==> src/rtl/row_min_shift_pkg.sv <==
// Shared definitions for the row_min_shift block: FSM encoding and index sizing.
package row_min_shift_pkg;

   localparam logic [1:0] FILL  = 2'd0;
   localparam logic [1:0] CALC  = 2'd1;
   localparam logic [1:0] DRAIN = 2'd2;

   typedef enum logic [1:0] {
      ST_FILL  = FILL,
      ST_CALC  = CALC,
      ST_DRAIN = DRAIN
   } state_t;

   // Beat index width; a row always has at least two elements.
   function automatic int idx_width(input int len);
      return (len < 2) ? 1 : $clog2(len);
   endfunction

endpackage

==> src/rtl/row_min_shift_if.sv <==
// Stream bundle for row_min_shift: input stream, normalised output stream and row minimum.
interface row_min_shift_if #(
   parameter int DATA_WIDTH = 16
) ();

   logic                  in_valid;
   logic                  in_ready;
   logic [DATA_WIDTH-1:0] in_data;
   logic                  out_valid;
   logic                  out_ready;
   logic [DATA_WIDTH-1:0] out_data;
   logic                  out_last;
   logic [DATA_WIDTH-1:0] row_min;

   modport master (
      output in_valid, in_data, out_ready,
      input  in_ready, out_valid, out_data, out_last, row_min
   );

   modport slave (
      input  in_valid, in_data, out_ready,
      output in_ready, out_valid, out_data, out_last, row_min
   );

endinterface

==> src/rtl/row_min_shift_min.sv <==
// Packed-vector minimum: unsigned compare across DATA_LENGTH elements, element 0 in the LSBs.
module row_min_shift_min #(
   parameter int DATA_WIDTH  = 16,
   parameter int DATA_LENGTH = 8
) (
   input  logic [DATA_WIDTH*DATA_LENGTH-1:0] data,
   output logic [DATA_WIDTH-1:0]             min_out
);

   always_comb begin
      min_out = data[DATA_WIDTH-1:0];
      for (int i = 1; i < DATA_LENGTH; i++) begin
         if (data[i*DATA_WIDTH +: DATA_WIDTH] < min_out)
            min_out = data[i*DATA_WIDTH +: DATA_WIDTH];
      end
   end

endmodule

==> src/rtl/row_min_shift.sv <==
// Row min-normalisation: buffer a row, take its minimum, replay each element minus that minimum.
// Optional macro ROW_MIN_SHIFT_ROWCNT_EN adds a 16-bit completed-row counter output.
module row_min_shift
   import row_min_shift_pkg::*;
#(
   parameter int DATA_WIDTH  = 16,
   parameter int DATA_LENGTH = 8
) (
   input  logic              clk,
   input  logic              rst_n,
   row_min_shift_if.slave    bus
`ifdef ROW_MIN_SHIFT_ROWCNT_EN
   ,
   output logic [15:0]       row_count
`endif
);

   localparam int                IDX_W = idx_width(DATA_LENGTH);
   localparam logic [IDX_W-1:0]  LAST  = IDX_W'(DATA_LENGTH - 1);

   state_t                                 state, state_nxt;
   logic [IDX_W-1:0]                       idx, idx_nxt;
   logic [DATA_LENGTH-1:0][DATA_WIDTH-1:0] row_buf;
   logic [DATA_WIDTH-1:0]                  min_val;
   logic [DATA_WIDTH-1:0]                  row_min_q;
   logic                                   alive;
   logic                                   wr_en;
   logic                                   load_min;

   row_min_shift_min #(
      .DATA_WIDTH  (DATA_WIDTH),
      .DATA_LENGTH (DATA_LENGTH)
   ) u_min (
      .data    (row_buf),
      .min_out (min_val)
   );

   // alive keeps in_ready low until the first edge after reset release.
   always_ff @(posedge clk or negedge rst_n) begin
      if (!rst_n) begin
         state     <= ST_FILL;
         idx       <= '0;
         row_min_q <= '0;
         alive     <= 1'b0;
      end else begin
         state <= state_nxt;
         idx   <= idx_nxt;
         alive <= 1'b1;
         if (load_min)
            row_min_q <= min_val;
      end
   end

   always_ff @(posedge clk) begin
      if (wr_en)
         row_buf[idx] <= bus.in_data;
   end

   always_comb begin
      state_nxt     = state;
      idx_nxt       = idx;
      wr_en         = 1'b0;
      load_min      = 1'b0;
      bus.in_ready  = 1'b0;
      bus.out_valid = 1'b0;
      bus.out_last  = 1'b0;
      bus.out_data  = '0;
      case (state)
         ST_FILL: begin
            bus.in_ready = alive;
            if (bus.in_valid && alive) begin
               wr_en = 1'b1;
               if (idx == LAST) begin
                  idx_nxt   = '0;
                  state_nxt = ST_CALC;
               end else begin
                  idx_nxt = idx + 1'b1;
               end
            end
         end
         ST_CALC: begin
            load_min  = 1'b1;
            state_nxt = ST_DRAIN;
         end
         ST_DRAIN: begin
            bus.out_valid = 1'b1;
            // row_min never exceeds any buffered element, so this cannot wrap.
            bus.out_data  = row_buf[idx] - row_min_q;
            bus.out_last  = (idx == LAST);
            if (bus.out_ready) begin
               if (idx == LAST) begin
                  idx_nxt   = '0;
                  state_nxt = ST_FILL;
               end else begin
                  idx_nxt = idx + 1'b1;
               end
            end
         end
         default: begin
            idx_nxt   = '0;
            state_nxt = ST_FILL;
         end
      endcase
   end

   assign bus.row_min = row_min_q;

`ifdef ROW_MIN_SHIFT_ROWCNT_EN
   always_ff @(posedge clk or negedge rst_n) begin
      if (!rst_n)
         row_count <= '0;
      else if (bus.out_valid && bus.out_ready && bus.out_last)
         row_count <= row_count + 16'd1;
   end
`endif

endmodule
==> src/flat_wrapper.sv <==
// flat-port wrapper written by rule: the top's interface ports become plain ports
module row_min_shift_flat import row_min_shift_pkg::*;
#(
   parameter int DATA_WIDTH  = 16,
   parameter int DATA_LENGTH = 8
)
  (clk, rst_n, bus_in_valid, bus_in_data, bus_out_ready, bus_in_ready, bus_out_valid, bus_out_data, bus_out_last, bus_row_min);
  row_min_shift_if #(.DATA_WIDTH(DATA_WIDTH)) bus_i ();
  input  logic clk;
  input  logic rst_n;
  input wire logic [$bits(bus_i.in_valid)-1:0] bus_in_valid;
  input wire logic [$bits(bus_i.in_data)-1:0] bus_in_data;
  input wire logic [$bits(bus_i.out_ready)-1:0] bus_out_ready;
  output wire logic [$bits(bus_i.in_ready)-1:0] bus_in_ready;
  output wire logic [$bits(bus_i.out_valid)-1:0] bus_out_valid;
  output wire logic [$bits(bus_i.out_data)-1:0] bus_out_data;
  output wire logic [$bits(bus_i.out_last)-1:0] bus_out_last;
  output wire logic [$bits(bus_i.row_min)-1:0] bus_row_min;
  assign bus_i.in_valid = bus_in_valid;
  assign bus_i.in_data = bus_in_data;
  assign bus_i.out_ready = bus_out_ready;
  assign bus_in_ready = bus_i.in_ready;
  assign bus_out_valid = bus_i.out_valid;
  assign bus_out_data = bus_i.out_data;
  assign bus_out_last = bus_i.out_last;
  assign bus_row_min = bus_i.row_min;
  row_min_shift #(.DATA_WIDTH(DATA_WIDTH), .DATA_LENGTH(DATA_LENGTH)) u_core (.clk(clk), .rst_n(rst_n), .bus(bus_i));
endmodule
==> config.mk <==
export PLATFORM = asap7
export DESIGN_NAME = row_min_shift_flat
export DESIGN_NICKNAME = d
export VERILOG_FILES = /design/src/rtl/row_min_shift_pkg.sv /design/src/rtl/row_min_shift_if.sv /design/src/rtl/row_min_shift_min.sv /design/src/rtl/row_min_shift.sv /design/src/flat_wrapper.sv
export SDC_FILE = /design/constraint.sdc
export NUM_CORES = 1
export LEC_CHECK = 0
export ABC_AREA = 1
export CAP_MARGIN = 20
export CELL_PAD_IN_SITES_DETAIL_PLACEMENT = 0
export CELL_PAD_IN_SITES_GLOBAL_PLACEMENT = 1
export CORE_MARGIN = 1.2
export CORE_UTILIZATION = 28
export CORNER = WC
export CTS_CLUSTER_SIZE = 25
export DETAILED_ROUTE_END_ITERATION = 8
export DONT_BUFFER_PORTS = 1
export MAX_ROUTING_LAYER = M5
export PLACE_DENSITY_LB_ADDON = 0.1
export SYNTH_ARGS = -nofsm -noshare
export SYNTH_HDL_FRONTEND = slang
export SYNTH_SLANG_ARGS = --single-unit
export TNS_END_PERCENT = 20
==> constraint.sdc <==
# times in ps, capacitances in fF
create_clock -name clk -period 2310 [get_ports clk]
set_clock_uncertainty 10 [all_clocks]
set_input_delay 462 -clock clk [delete_from_list [all_inputs] [get_ports clk]]
set_output_delay 462 -clock clk [all_outputs]
set_load 1 [all_outputs]
==> reports/metrics.yaml, run 1 <==
cp_max_fo: 30
ios: 55
overflow: 0
fp.dieW_um: 32.0
gp_congestion: 0.636
synth_top_cell_by_area: "DFFHQNx1"
critPathLaunchType: "flip-flop"
drt_iter0_markers: 224
holdBufCountCts: 0
dpl.cell_count: 2510
post-route-min-period_ps: 2187
drv_slew: 0
synth_ff_type: "DFFHQNx1"
synth_area_sq_um: 245
ys_top_cells_by_area: "DFFHQNx1 (15%), NOR2x1 (15%), NAND2x1 (13%)"
syn-instance-count: 2300
max_slew_margin_pct: 26.8
critical-path-max-stage-delay_ps: 96
io_buffers: 0
crit_family: "simple AND/OR/NAND/NOR gates"
num-fill-cells: 4209
cp.depth: 57
setup_viol: 0
die-area_sq_um: 1020
rsz0062_at_grt: "no"
grt_usage_pct: 10.4
dp_hpwl_um: 5690
area_growth_pct: 5.26
htreeDepth: 4
whs_path_depth: 2
path_buf_inv: 9
dp_slack_ps: -32.0
crit_type: "flip-flop to flip-flop"
drive_gt1_share_pct: 11.1
post_drt_wl_per_cell_um: 2.64
clockBufferDepth: 2
syn_area_per_cell_sq_um: 0.106
hold_path_class: "flip-flop to flip-flop"
via_per_inst: 6.98
drc_errors: 0
fin_cells: 2578
core_area_sq_um: 860
post-route-period-util_pct: 94.7
initial_core_util_pct: 28.5
worstReg2RegEnd: "u_core.bus.row_min[2]$_DFFE_PN0P_"
endpoint: "u_core.bus.row_min[2]$_DFFE_PN0P_"
worst_path_most_repeated_cell: "NAND2x1"
vias: 18000
cts_buffers: 17
clkTransAtPathRegs_ps: 19
end_kind: "flip-flop"
cts_tree: "built"
status: "finished clean"
cp.required_ps: 2382
max_freq_mhz: 457
fin_nets: 2325
yosysSeqAreaShare_pct: 18.7
r2r_start: "u_core.row_buf[30]$_DFFE_PP_"
r2r_slack_ps: 123
synth_top_cell_area_share_pct: 15.3
reg2regPathDepth: 57
async_flop_share_pct: 14.7
fp-row-count: 108
cts-root-buf: "BUFx8"
grt_pass1_vias: 15700
synth_seq_cells: 150
yosys_warnings: 1
routed_wl_um: 6800
final_antenna_net_count: 0
setup_ws_ps: 123
grt_pass1_wl_um: 9920
hold_viol_final: 0
firstDrtPassIters: 4
crit_start: "u_core.row_buf[30]$_DFFE_PP_"
cts_sinks: 150
synth.distinct_cells: 37
grt_max_degree: 33
tightest_slew_ps: 234
die_h_um: 32.0
cp.arrival_ps: 2259
maxCapViolations: 0
antenna_cells: 0
slowest_stage: "DFFHQNx1"
clk_latency_ps: 122
[state kept, by name, summed over array words and instances (netlist names)]
signal	flops
u_core.row_buf	128
u_core.bus.row_min	16
u_core.idx	3
u_core.state	2
u_core.alive	1
[stage by stage]
step	TNS [ps]	util (%)	area [sq um]	hold WS [ps]
4_1_cts	0	29.6	254	93.4
5_1_grt	0	29.9	257	97.5
3_3_place_gp	-109	28.7	247	91.4
3_5_place_dp	-420	28.7	247	93.0
6_report	0	29.9	257	91.4
2_1_floorplan	0	-	246	86.7
[cell usage after synthesis, types with 3 or more instances]
| library cell | count |
|---|---|
| NOR2x1 | 408 |
| NAND2x1 | 350 |
| INVx1 | 316 |
| AOI21x1 | 248 |
| OAI21x1 | 248 |
| AO21x1 | 206 |
| DFFHQNx1 | 128 |
| BUFx2 | 98 |
| AND2x2 | 44 |
| NAND3x1 | 42 |
| AO22x1 | 29 |
| XOR2x2 | 23 |
| DFFASRHQNx1 | 22 |
| BUFx3 | 19 |
| OA22x2 | 14 |
| AND3x1 | 13 |
| BUFx4f | 11 |
| FAx1 | 11 |
| BUFx6f | 10 |
| OA21x2 | 10 |
| XNOR2x2 | 8 |
| NOR3x1 | 7 |
| AO221x1 | 6 |
| NAND2x2 | 5 |
| AOI22x1 | 3 |
| INVx2 | 3 |
| OR2x2 | 3 |
[cell families (layout without fill, tap and decap cells)]
family	count (synthesis)	after routing	share of synthesized area (%)
simple gates	877	877	33.0
buf+inv	459	444	10.6
other cells	1	23	0.0179
compound gates	769	769	34.7
fa+ha+maj	13	13	1.03
xor+xnor	31	31	2.03
flops	150	150	18.7
[cells in the final DEF (no fill, tap or decap), drive strengths merged, types with 29 or more instances in the layout]
cell      n
NOR2    410
NAND2   355
INV     325
AOI21   248
OAI21   248
AO21    206
DFFHQN  128
BUF     119
AND2     44
NAND3    42
AO22     29
[routing by layer]
| metal | GRT usage, % | wire (um) |
|---|---|---|
| M3 | 15.0 | 3120 |
| M6 | - | 0 |
| M7 | - | 0 |
| M4 | 1.52 | 275 |
| M5 | 1.19 | 74 |
| M2 | 21.1 | 3330 |
[worst reg2reg max path, delay by kind of cell (launching register included)]
| kind | cells | stage delay [ps] |
|---|---|---|
| simple gates | 30 | 1011 |
| xor+xnor | 2 | 122 |
| flops | 1 | 96 |
| compound gates | 16 | 453 |
| buf+inv | 9 | 457 |
[area by class of cell]
cell class                      count  area (sq um)  share of cell area (%)
Sequential cell                   150          45.7                    17.8
Tap cell                          271          7.90                    3.07
Inverter                          320          14.1                    5.49
Tie cell                           23          1.01                   0.391
Clock buffer                       27          6.50                    2.53
Timing Repair Buffer               92          8.14                    3.16
Multi-Input combinational cell   1690           174                    67.4
Clock inverter                      5         0.467                   0.181
[worst min path at each step]
| stage | from | endpoint | slack [ps] |
|---|---|---|---|
| 2_1_floorplan | u_core.bus.row_min[3]$_DFFE_PN0P_ | u_core.bus.row_min[3]$_DFFE_PN0P_ | 87 |
| 3_3_place_gp | u_core.bus.row_min[3]$_DFFE_PN0P_ | u_core.bus.row_min[3]$_DFFE_PN0P_ | 91 |
| 3_5_place_dp | u_core.bus.row_min[3]$_DFFE_PN0P_ | u_core.bus.row_min[3]$_DFFE_PN0P_ | 93 |
| 4_1_cts | u_core.bus.row_min[3]$_DFFE_PN0P_ | u_core.bus.row_min[3]$_DFFE_PN0P_ | 93 |
| 5_1_grt | u_core.bus.row_min[3]$_DFFE_PN0P_ | u_core.bus.row_min[3]$_DFFE_PN0P_ | 97 |
| 6_report | u_core.bus.row_min[3]$_DFFE_PN0P_ | u_core.bus.row_min[3]$_DFFE_PN0P_ | 91 |
[repair_timing]
item | CTS | global route
pin swaps | 2 | 4
setup buffers | 5 | 30
gates resized for setup | 4 | 29
setup endpoints to repair | 15 | 15
cloned | 0 | 1
Power of run 1 is left out: the tool's default activity adds up to more than one toggle a clock period on the data nets, which glitch-free logic cannot reach.
==> run 2, diff against run 1 <==
--- a/config.mk
+++ b/config.mk
@@ -6,15 +6,15 @@
 export NUM_CORES = 1
 export LEC_CHECK = 0
 export ABC_AREA = 1
+export BUFFER_PORTS_ARGS = -buffer_cell BUFx2_ASAP7_75t_R
 export CAP_MARGIN = 20
 export CELL_PAD_IN_SITES_DETAIL_PLACEMENT = 0
 export CELL_PAD_IN_SITES_GLOBAL_PLACEMENT = 1
 export CORE_MARGIN = 1.2
-export CORE_UTILIZATION = 28
+export CORE_UTILIZATION = 36
 export CORNER = WC
 export CTS_CLUSTER_SIZE = 25
 export DETAILED_ROUTE_END_ITERATION = 8
-export DONT_BUFFER_PORTS = 1
 export MAX_ROUTING_LAYER = M5
 export PLACE_DENSITY_LB_ADDON = 0.1
 export SYNTH_ARGS = -nofsm -noshare
==> reports/metrics.yaml, run 2 (synthesis results as in run 1) <==
status: "finished clean"
critical-path-max-stage-delay_ps: 115  # +19 ps
cp.required_ps: 2381  # about the same
maxCapViolations: 0  # unchanged
mostFrequentLayoutCell: "NOR2x1"
grt_pass1_wl_um: 9370  # -5.6%
cts-root-buf: "BUFx8"
routed_wl_um: 6300  # -7.3%
crit_start: "u_core.row_buf[7]$_DFFE_PP_"
post-route-period-util_pct: 94.9  # +0.25 points
final_cell_mix: "NOR2x1 (403), NAND2x1 (339), INVx1 (312)"
fin_nets: 2390  # +2.8%
holdBufCountCts: 0  # unchanged
crit_type: "flip-flop to flip-flop"
m4_length_um: 238  # -13%
hold_viol_final: 0  # unchanged
htreeDepth: 4  # unchanged
clockBufferDepth: 2  # unchanged
max_freq_mhz: 456  # -0.27%
drt_iter0_markers: 280  # +25%
placed_area_sq_um: 249  # +0.85%
fp-row-count: 95  # -12%
m4_usage_pct: 1.39  # -0.12 points
largest_reg_flops: 128  # unchanged
via_per_inst: 6.98  # about the same
cts_buffers: 17  # unchanged
grt_busiest_layer: "M2"
grt_max_degree: 37  # +12%
end_kind: "flip-flop"
die_h_um: 28.5  # -11%
critPathLaunchType: "flip-flop"
grt_usage_pct: 12.3  # +1.9 points
die-area_sq_um: 810  # -21%
drc_errors: 0  # unchanged
setup_viol: 0  # unchanged
rsz0062_at_grt: "no"
max_slew_margin_pct: 31.1  # +4.3 points
cts_sinks: 150  # unchanged
use_m3_pct: 18.5  # +3.5 points
clkTransAtPathRegs_ps: 20  # about the same
worstHoldStart: "u_core.bus.row_min[3]$_DFFE_PN0P_"
initial_core_util_pct: 36.7  # +8.3 points
worst_path_most_repeated_cell: "NAND2x1"
reg2regPathDepth: 59  # +3.5%
io_buffers: 54  # +54
vias: 18200  # +1.2%
final_antenna_net_count: 0  # unchanged
overflow: 0  # unchanged
firstDrtPassIters: 4  # unchanged
post_drt_wl_per_cell_um: 2.42  # -8.5%
drv_slew: 0  # unchanged
gp_congestion: 0.637  # +0.19%
worstReg2RegEnd: "u_core.bus.row_min[11]$_DFFE_PN0P_"
finalSetupTns_ps: 0  # unchanged
fin_area_sq_um: 263  # +2.2%
area_growth_pct: 7.56
fp.dieW_um: 28.5  # -11%
wl_m3_um: 3030  # -3.1%
clk_latency_ps: 119  # -3 ps
grt_pass1_vias: 16100  # +2.9%
drive_gt1_share_pct: 14.0  # +2.9 points
ios: 55  # unchanged
wl_m2_um: 2960  # -11%
slowest_stage: "DFFHQNx2"
r2r_slack_ps: 117  # -6 ps
hold_path_class: "flip-flop to flip-flop"
dp_hpwl_um: 5240  # -7.9%
holdPathEnd: "u_core.bus.row_min[3]$_DFFE_PN0P_"
cp_max_fo: 32  # +6.7%
r2r_start: "u_core.row_buf[7]$_DFFE_PP_"
antenna_cells: 0  # unchanged
use_m2_pct: 24.4  # +3.3 points
core_area_sq_um: 666  # -23%
cts_tree: "built"
tightest_slew_ps: 220  # -13.8 ps
fin_util_pct: 39.5  # +9.5 points
cp.arrival_ps: 2264  # +4 ps
regMostFlops: "u_core.row_buf"
post-route-min-period_ps: 2193  # +5.84 ps
whs_path_depth: 2  # unchanged
==> run 2: cell count changes in the layout (fill, tap and decap cells not counted), moves of 2 or more <==
cell,delta
DFFHQNx1,-4
NOR2x2,-2
BUFx4f,+3
BUFx2,+58
BUFx6f,-3
NAND2x1,-8
NAND2x2,+8
BUFx24,+3
BUFx10,+4
NOR2x1,+2
BUFx3,+4
INVx5,-2
DFFHQNx2,+4
==> run 2: final cells by class <==
| class | count | area [sq um] |
|---|---|---|
| fill | 3638 | 403 |
| multi-input combinational | 1690 | 174 |
| sequential | 150 | 45.8 |
| inverter | 320 | 14.1 |
| timing repair buffer | 157 | 13.1 |
| clock buffer | 30 | 8.00 |
| tap | 238 | 6.94 |
| tie | 23 | 1.01 |
| clock inverter | 2 | 0.146 |
==> run 2: layer usage <==
layer	part of all wire, %	up-vias
M1	-	7426
M2	47	10200
M3	48	527
M4	3.8	61
M5	1.3	0
M6	0	0
M7	0	-
==> run 2: through the flow <==
step,instances,setup slack (ps),hold WS [ps]
final,2610,117,95.0
after CTS,2562,3.53,96.6
after global placement,2522,-14.3,93.4
after detailed placement,2522,-41.8,96.4
after global routing,2610,5.55,102
after floorplan,2322,238,86.7
==> run 2: worst max-delay path by stage <==
stage                     slack, ps                                 end  depth (start not counted)
after floorplan                 238   u_core.bus.row_min[3]$_DFFE_PN0P_                         60
after global placement          -14  u_core.bus.row_min[14]$_DFFE_PN0P_                         56
after detailed placement        -42  u_core.bus.row_min[12]$_DFFE_PN0P_                         56
after CTS                         4  u_core.bus.row_min[13]$_DFFE_PN0P_                         60
after global routing              6  u_core.bus.row_min[13]$_DFFE_PN0P_                         59
final                           117  u_core.bus.row_min[11]$_DFFE_PN0P_                         59
==> run 2: timing repair <==
action,in CTS,in global routing
cloned,0,1
endpoints found under the setup margin,15,15
resized for setup,9,43
setup buffers,8,47
pin swaps,3,5
hold endpoints to repair,0,0
==> run 2: worst max-delay path: cells and delay by family (launching register included) <==
| kind | cells | cell delay, ps |
|---|---|---|
| xor gates and xnor gates | 2 | 114 |
| AOI/OAI and AO/OA | 19 | 547 |
| and+or+nand+nor | 27 | 807 |
| DFF | 1 | 115 |
| buffers and inverters | 11 | 501 |
Power of run 2 is left out for the same reason.
==> run 3, diff against run 2 <==
--- a/config.mk
+++ b/config.mk
@@ -11,10 +11,11 @@
 export CELL_PAD_IN_SITES_DETAIL_PLACEMENT = 0
 export CELL_PAD_IN_SITES_GLOBAL_PLACEMENT = 1
 export CORE_MARGIN = 1.2
-export CORE_UTILIZATION = 36
+export CORE_UTILIZATION = 35
 export CORNER = WC
 export CTS_CLUSTER_SIZE = 25
 export DETAILED_ROUTE_END_ITERATION = 8
+export GPL_TIMING_DRIVEN = 0
 export MAX_ROUTING_LAYER = M5
 export PLACE_DENSITY_LB_ADDON = 0.1
 export SYNTH_ARGS = -nofsm -noshare
==> reports/metrics.yaml, run 3 (synthesis results as in run 1) <==
status: "finished clean"
end_kind: "flip-flop"
fin_area_sq_um: 270  # +2.7%
drive_gt1_share_pct: 16.3  # +2.3 points
grt_pass1_wl_um: 10000  # +7.2%
grt_max_degree: 23  # -38%
io_buffers: 54  # unchanged
cts_tree: "built"
post_drt_wl_per_cell_um: 2.53  # +4.8%
fp-row-count: 97  # +2.1%
critical-path-max-stage-delay_ps: 96  # -20 ps
cts_buffers: 17  # unchanged
cp.arrival_ps: 2272  # +8 ps
vias: 18700  # +2.6%
area_growth_pct: 10.5
hold_path_class: "flip-flop to flip-flop"
dp_hpwl_um: 5830  # +11%
htreeDepth: 4  # unchanged
max_freq_mhz: 455  # -0.28%
routed_wl_um: 6830  # +8.3%
fin_nets: 2474  # +3.5%
drv_slew: 0  # unchanged
cts_sinks: 150  # unchanged
path_buf_inv: 14  # +3
tightest_slew_ps: 199  # -21.6 ps
grt_usage_pct: 13.0  # +0.75 points
post-route-min-period_ps: 2199  # +6.06 ps
post-route-period-util_pct: 95.2  # +0.26 points
initial_core_util_pct: 35.4  # -1.3 points
crit_family: "simple AND/OR/NAND/NOR gates"
worst_path_most_repeated_cell: "OAI21x1"
core_area_sq_um: 690  # +3.6%
placed_area_sq_um: 257  # +3.2%
cp.required_ps: 2383  # +2 ps
grt_pass1_vias: 16800  # +4.3%
rsz0062_at_grt: "no"
slowest_stage: "DFFHQNx1"
die_h_um: 28.8  # +1.3%
cts-root-buf: "BUFx8"
overflow: 0  # unchanged
largest_reg_flops: 128  # unchanged
ios: 55  # unchanged
final_antenna_net_count: 0  # unchanged
drc_errors: 0  # unchanged
cp_max_fo: 10  # -69%
firstDrtPassIters: 4  # unchanged
mostFrequentLayoutCell: "NOR2x1"
max_slew_margin_pct: 37.8  # +6.7 points
fp.dieW_um: 28.8  # +1.3%
regMostFlops: "u_core.row_buf"
clkTransAtPathRegs_ps: 21  # about the same
critPathLaunchType: "flip-flop"
maxCapViolations: 0  # unchanged
holdBufCountCts: 0  # unchanged
gp_congestion: 0.661  # +3.7%
antenna_cells: 0  # unchanged
clk_latency_ps: 121  # +2 ps
die-area_sq_um: 832  # +2.6%
via_per_inst: 6.92  # -0.80%
clockBufferDepth: 2  # unchanged
final_cell_mix: "NOR2x1 (407), NAND2x1 (347), INVx1 (309)"
whs_ps: 90.7  # -4.23 ps
crit_type: "flip-flop to flip-flop"
setup_viol: 0  # unchanged
hold_viol_final: 0  # unchanged
drt_iter0_markers: 305  # +8.9%
==> run 3: repair_timing <==
item / 4_1_cts / 5_1_grt
resized for setup: 22 / 17
setup endpoints to repair: 15 / 15
endpoints found under the hold margin: 0 / 0
pin swaps: 7 / 12
setup buffers: 15 / 33
==> run 3: per-layer routing <==
| metal | up-vias | wire (um) | global-route usage (%) |
|---|---|---|---|
| M2 | 10400 | 2970 | 24.3 |
| M7 | - | 0 | - |
| M1 | 7594 | - | - |
| M3 | 598 | 3450 | 21.0 |
| M4 | 61 | 324 | 1.53 |
| M5 | 0 | 80 | 1.51 |
| M6 | 0 | 0 | - |
==> run 3: final timing paths <==
kind                                                   start                                end  slack, ps  depth (start not counted)
min in group asynchronous                              rst_n  u_core.bus.row_min[5]$_DFFE_PN0P_        357                          1
max in group asynchronous                              rst_n        u_core.state[0]$_DFFE_PN0P_       1876                          1
max reg2reg                     u_core.row_buf[30]$_DFFE_PP_  u_core.bus.row_min[9]$_DFFE_PN0P_        111                         61
min reg2reg                u_core.bus.row_min[3]$_DFFE_PN0P_  u_core.bus.row_min[3]$_DFFE_PN0P_         91                          2
min                        u_core.bus.row_min[3]$_DFFE_PN0P_  u_core.bus.row_min[3]$_DFFE_PN0P_         91                          2
max                             u_core.row_buf[30]$_DFFE_PP_  u_core.bus.row_min[9]$_DFFE_PN0P_        111                         61
==> run 3: area by class of cell <==
class / count / area [sq um]
multi-input cells: 1690 / 173
well taps: 243 / 7.09
clock inverters: 7 / 1.14
flip-flops and latches: 150 / 45.7
repair buffers: 102 / 7.80
inverters: 320 / 14.2
fillers: 3659 / 420
clock buffers: 25 / 7.71
tie cells: 23 / 1.01
plain buffers: 139 / 12.3
==> run 3: through the flow <==
stage                     TNS, ps  worst slack (ps)  cells  util, %
after floorplan                 0               238   2322        -
after detailed placement    -1191             -84.6   2619     37.2
after CTS                       0             0.906   2666     38.7
final                           0               111   2699     39.2
after global placement      -1059             -74.5   2619     37.2
after global routing            0              2.60   2699     39.2
==> run 3: tightest hold or removal path: stages (launching register included) <==
cell and delay (ps):
DFFASRHQNx1 83, AO21x1 29, OAI21x1 12
Power of run 3 is left out for the same reason.
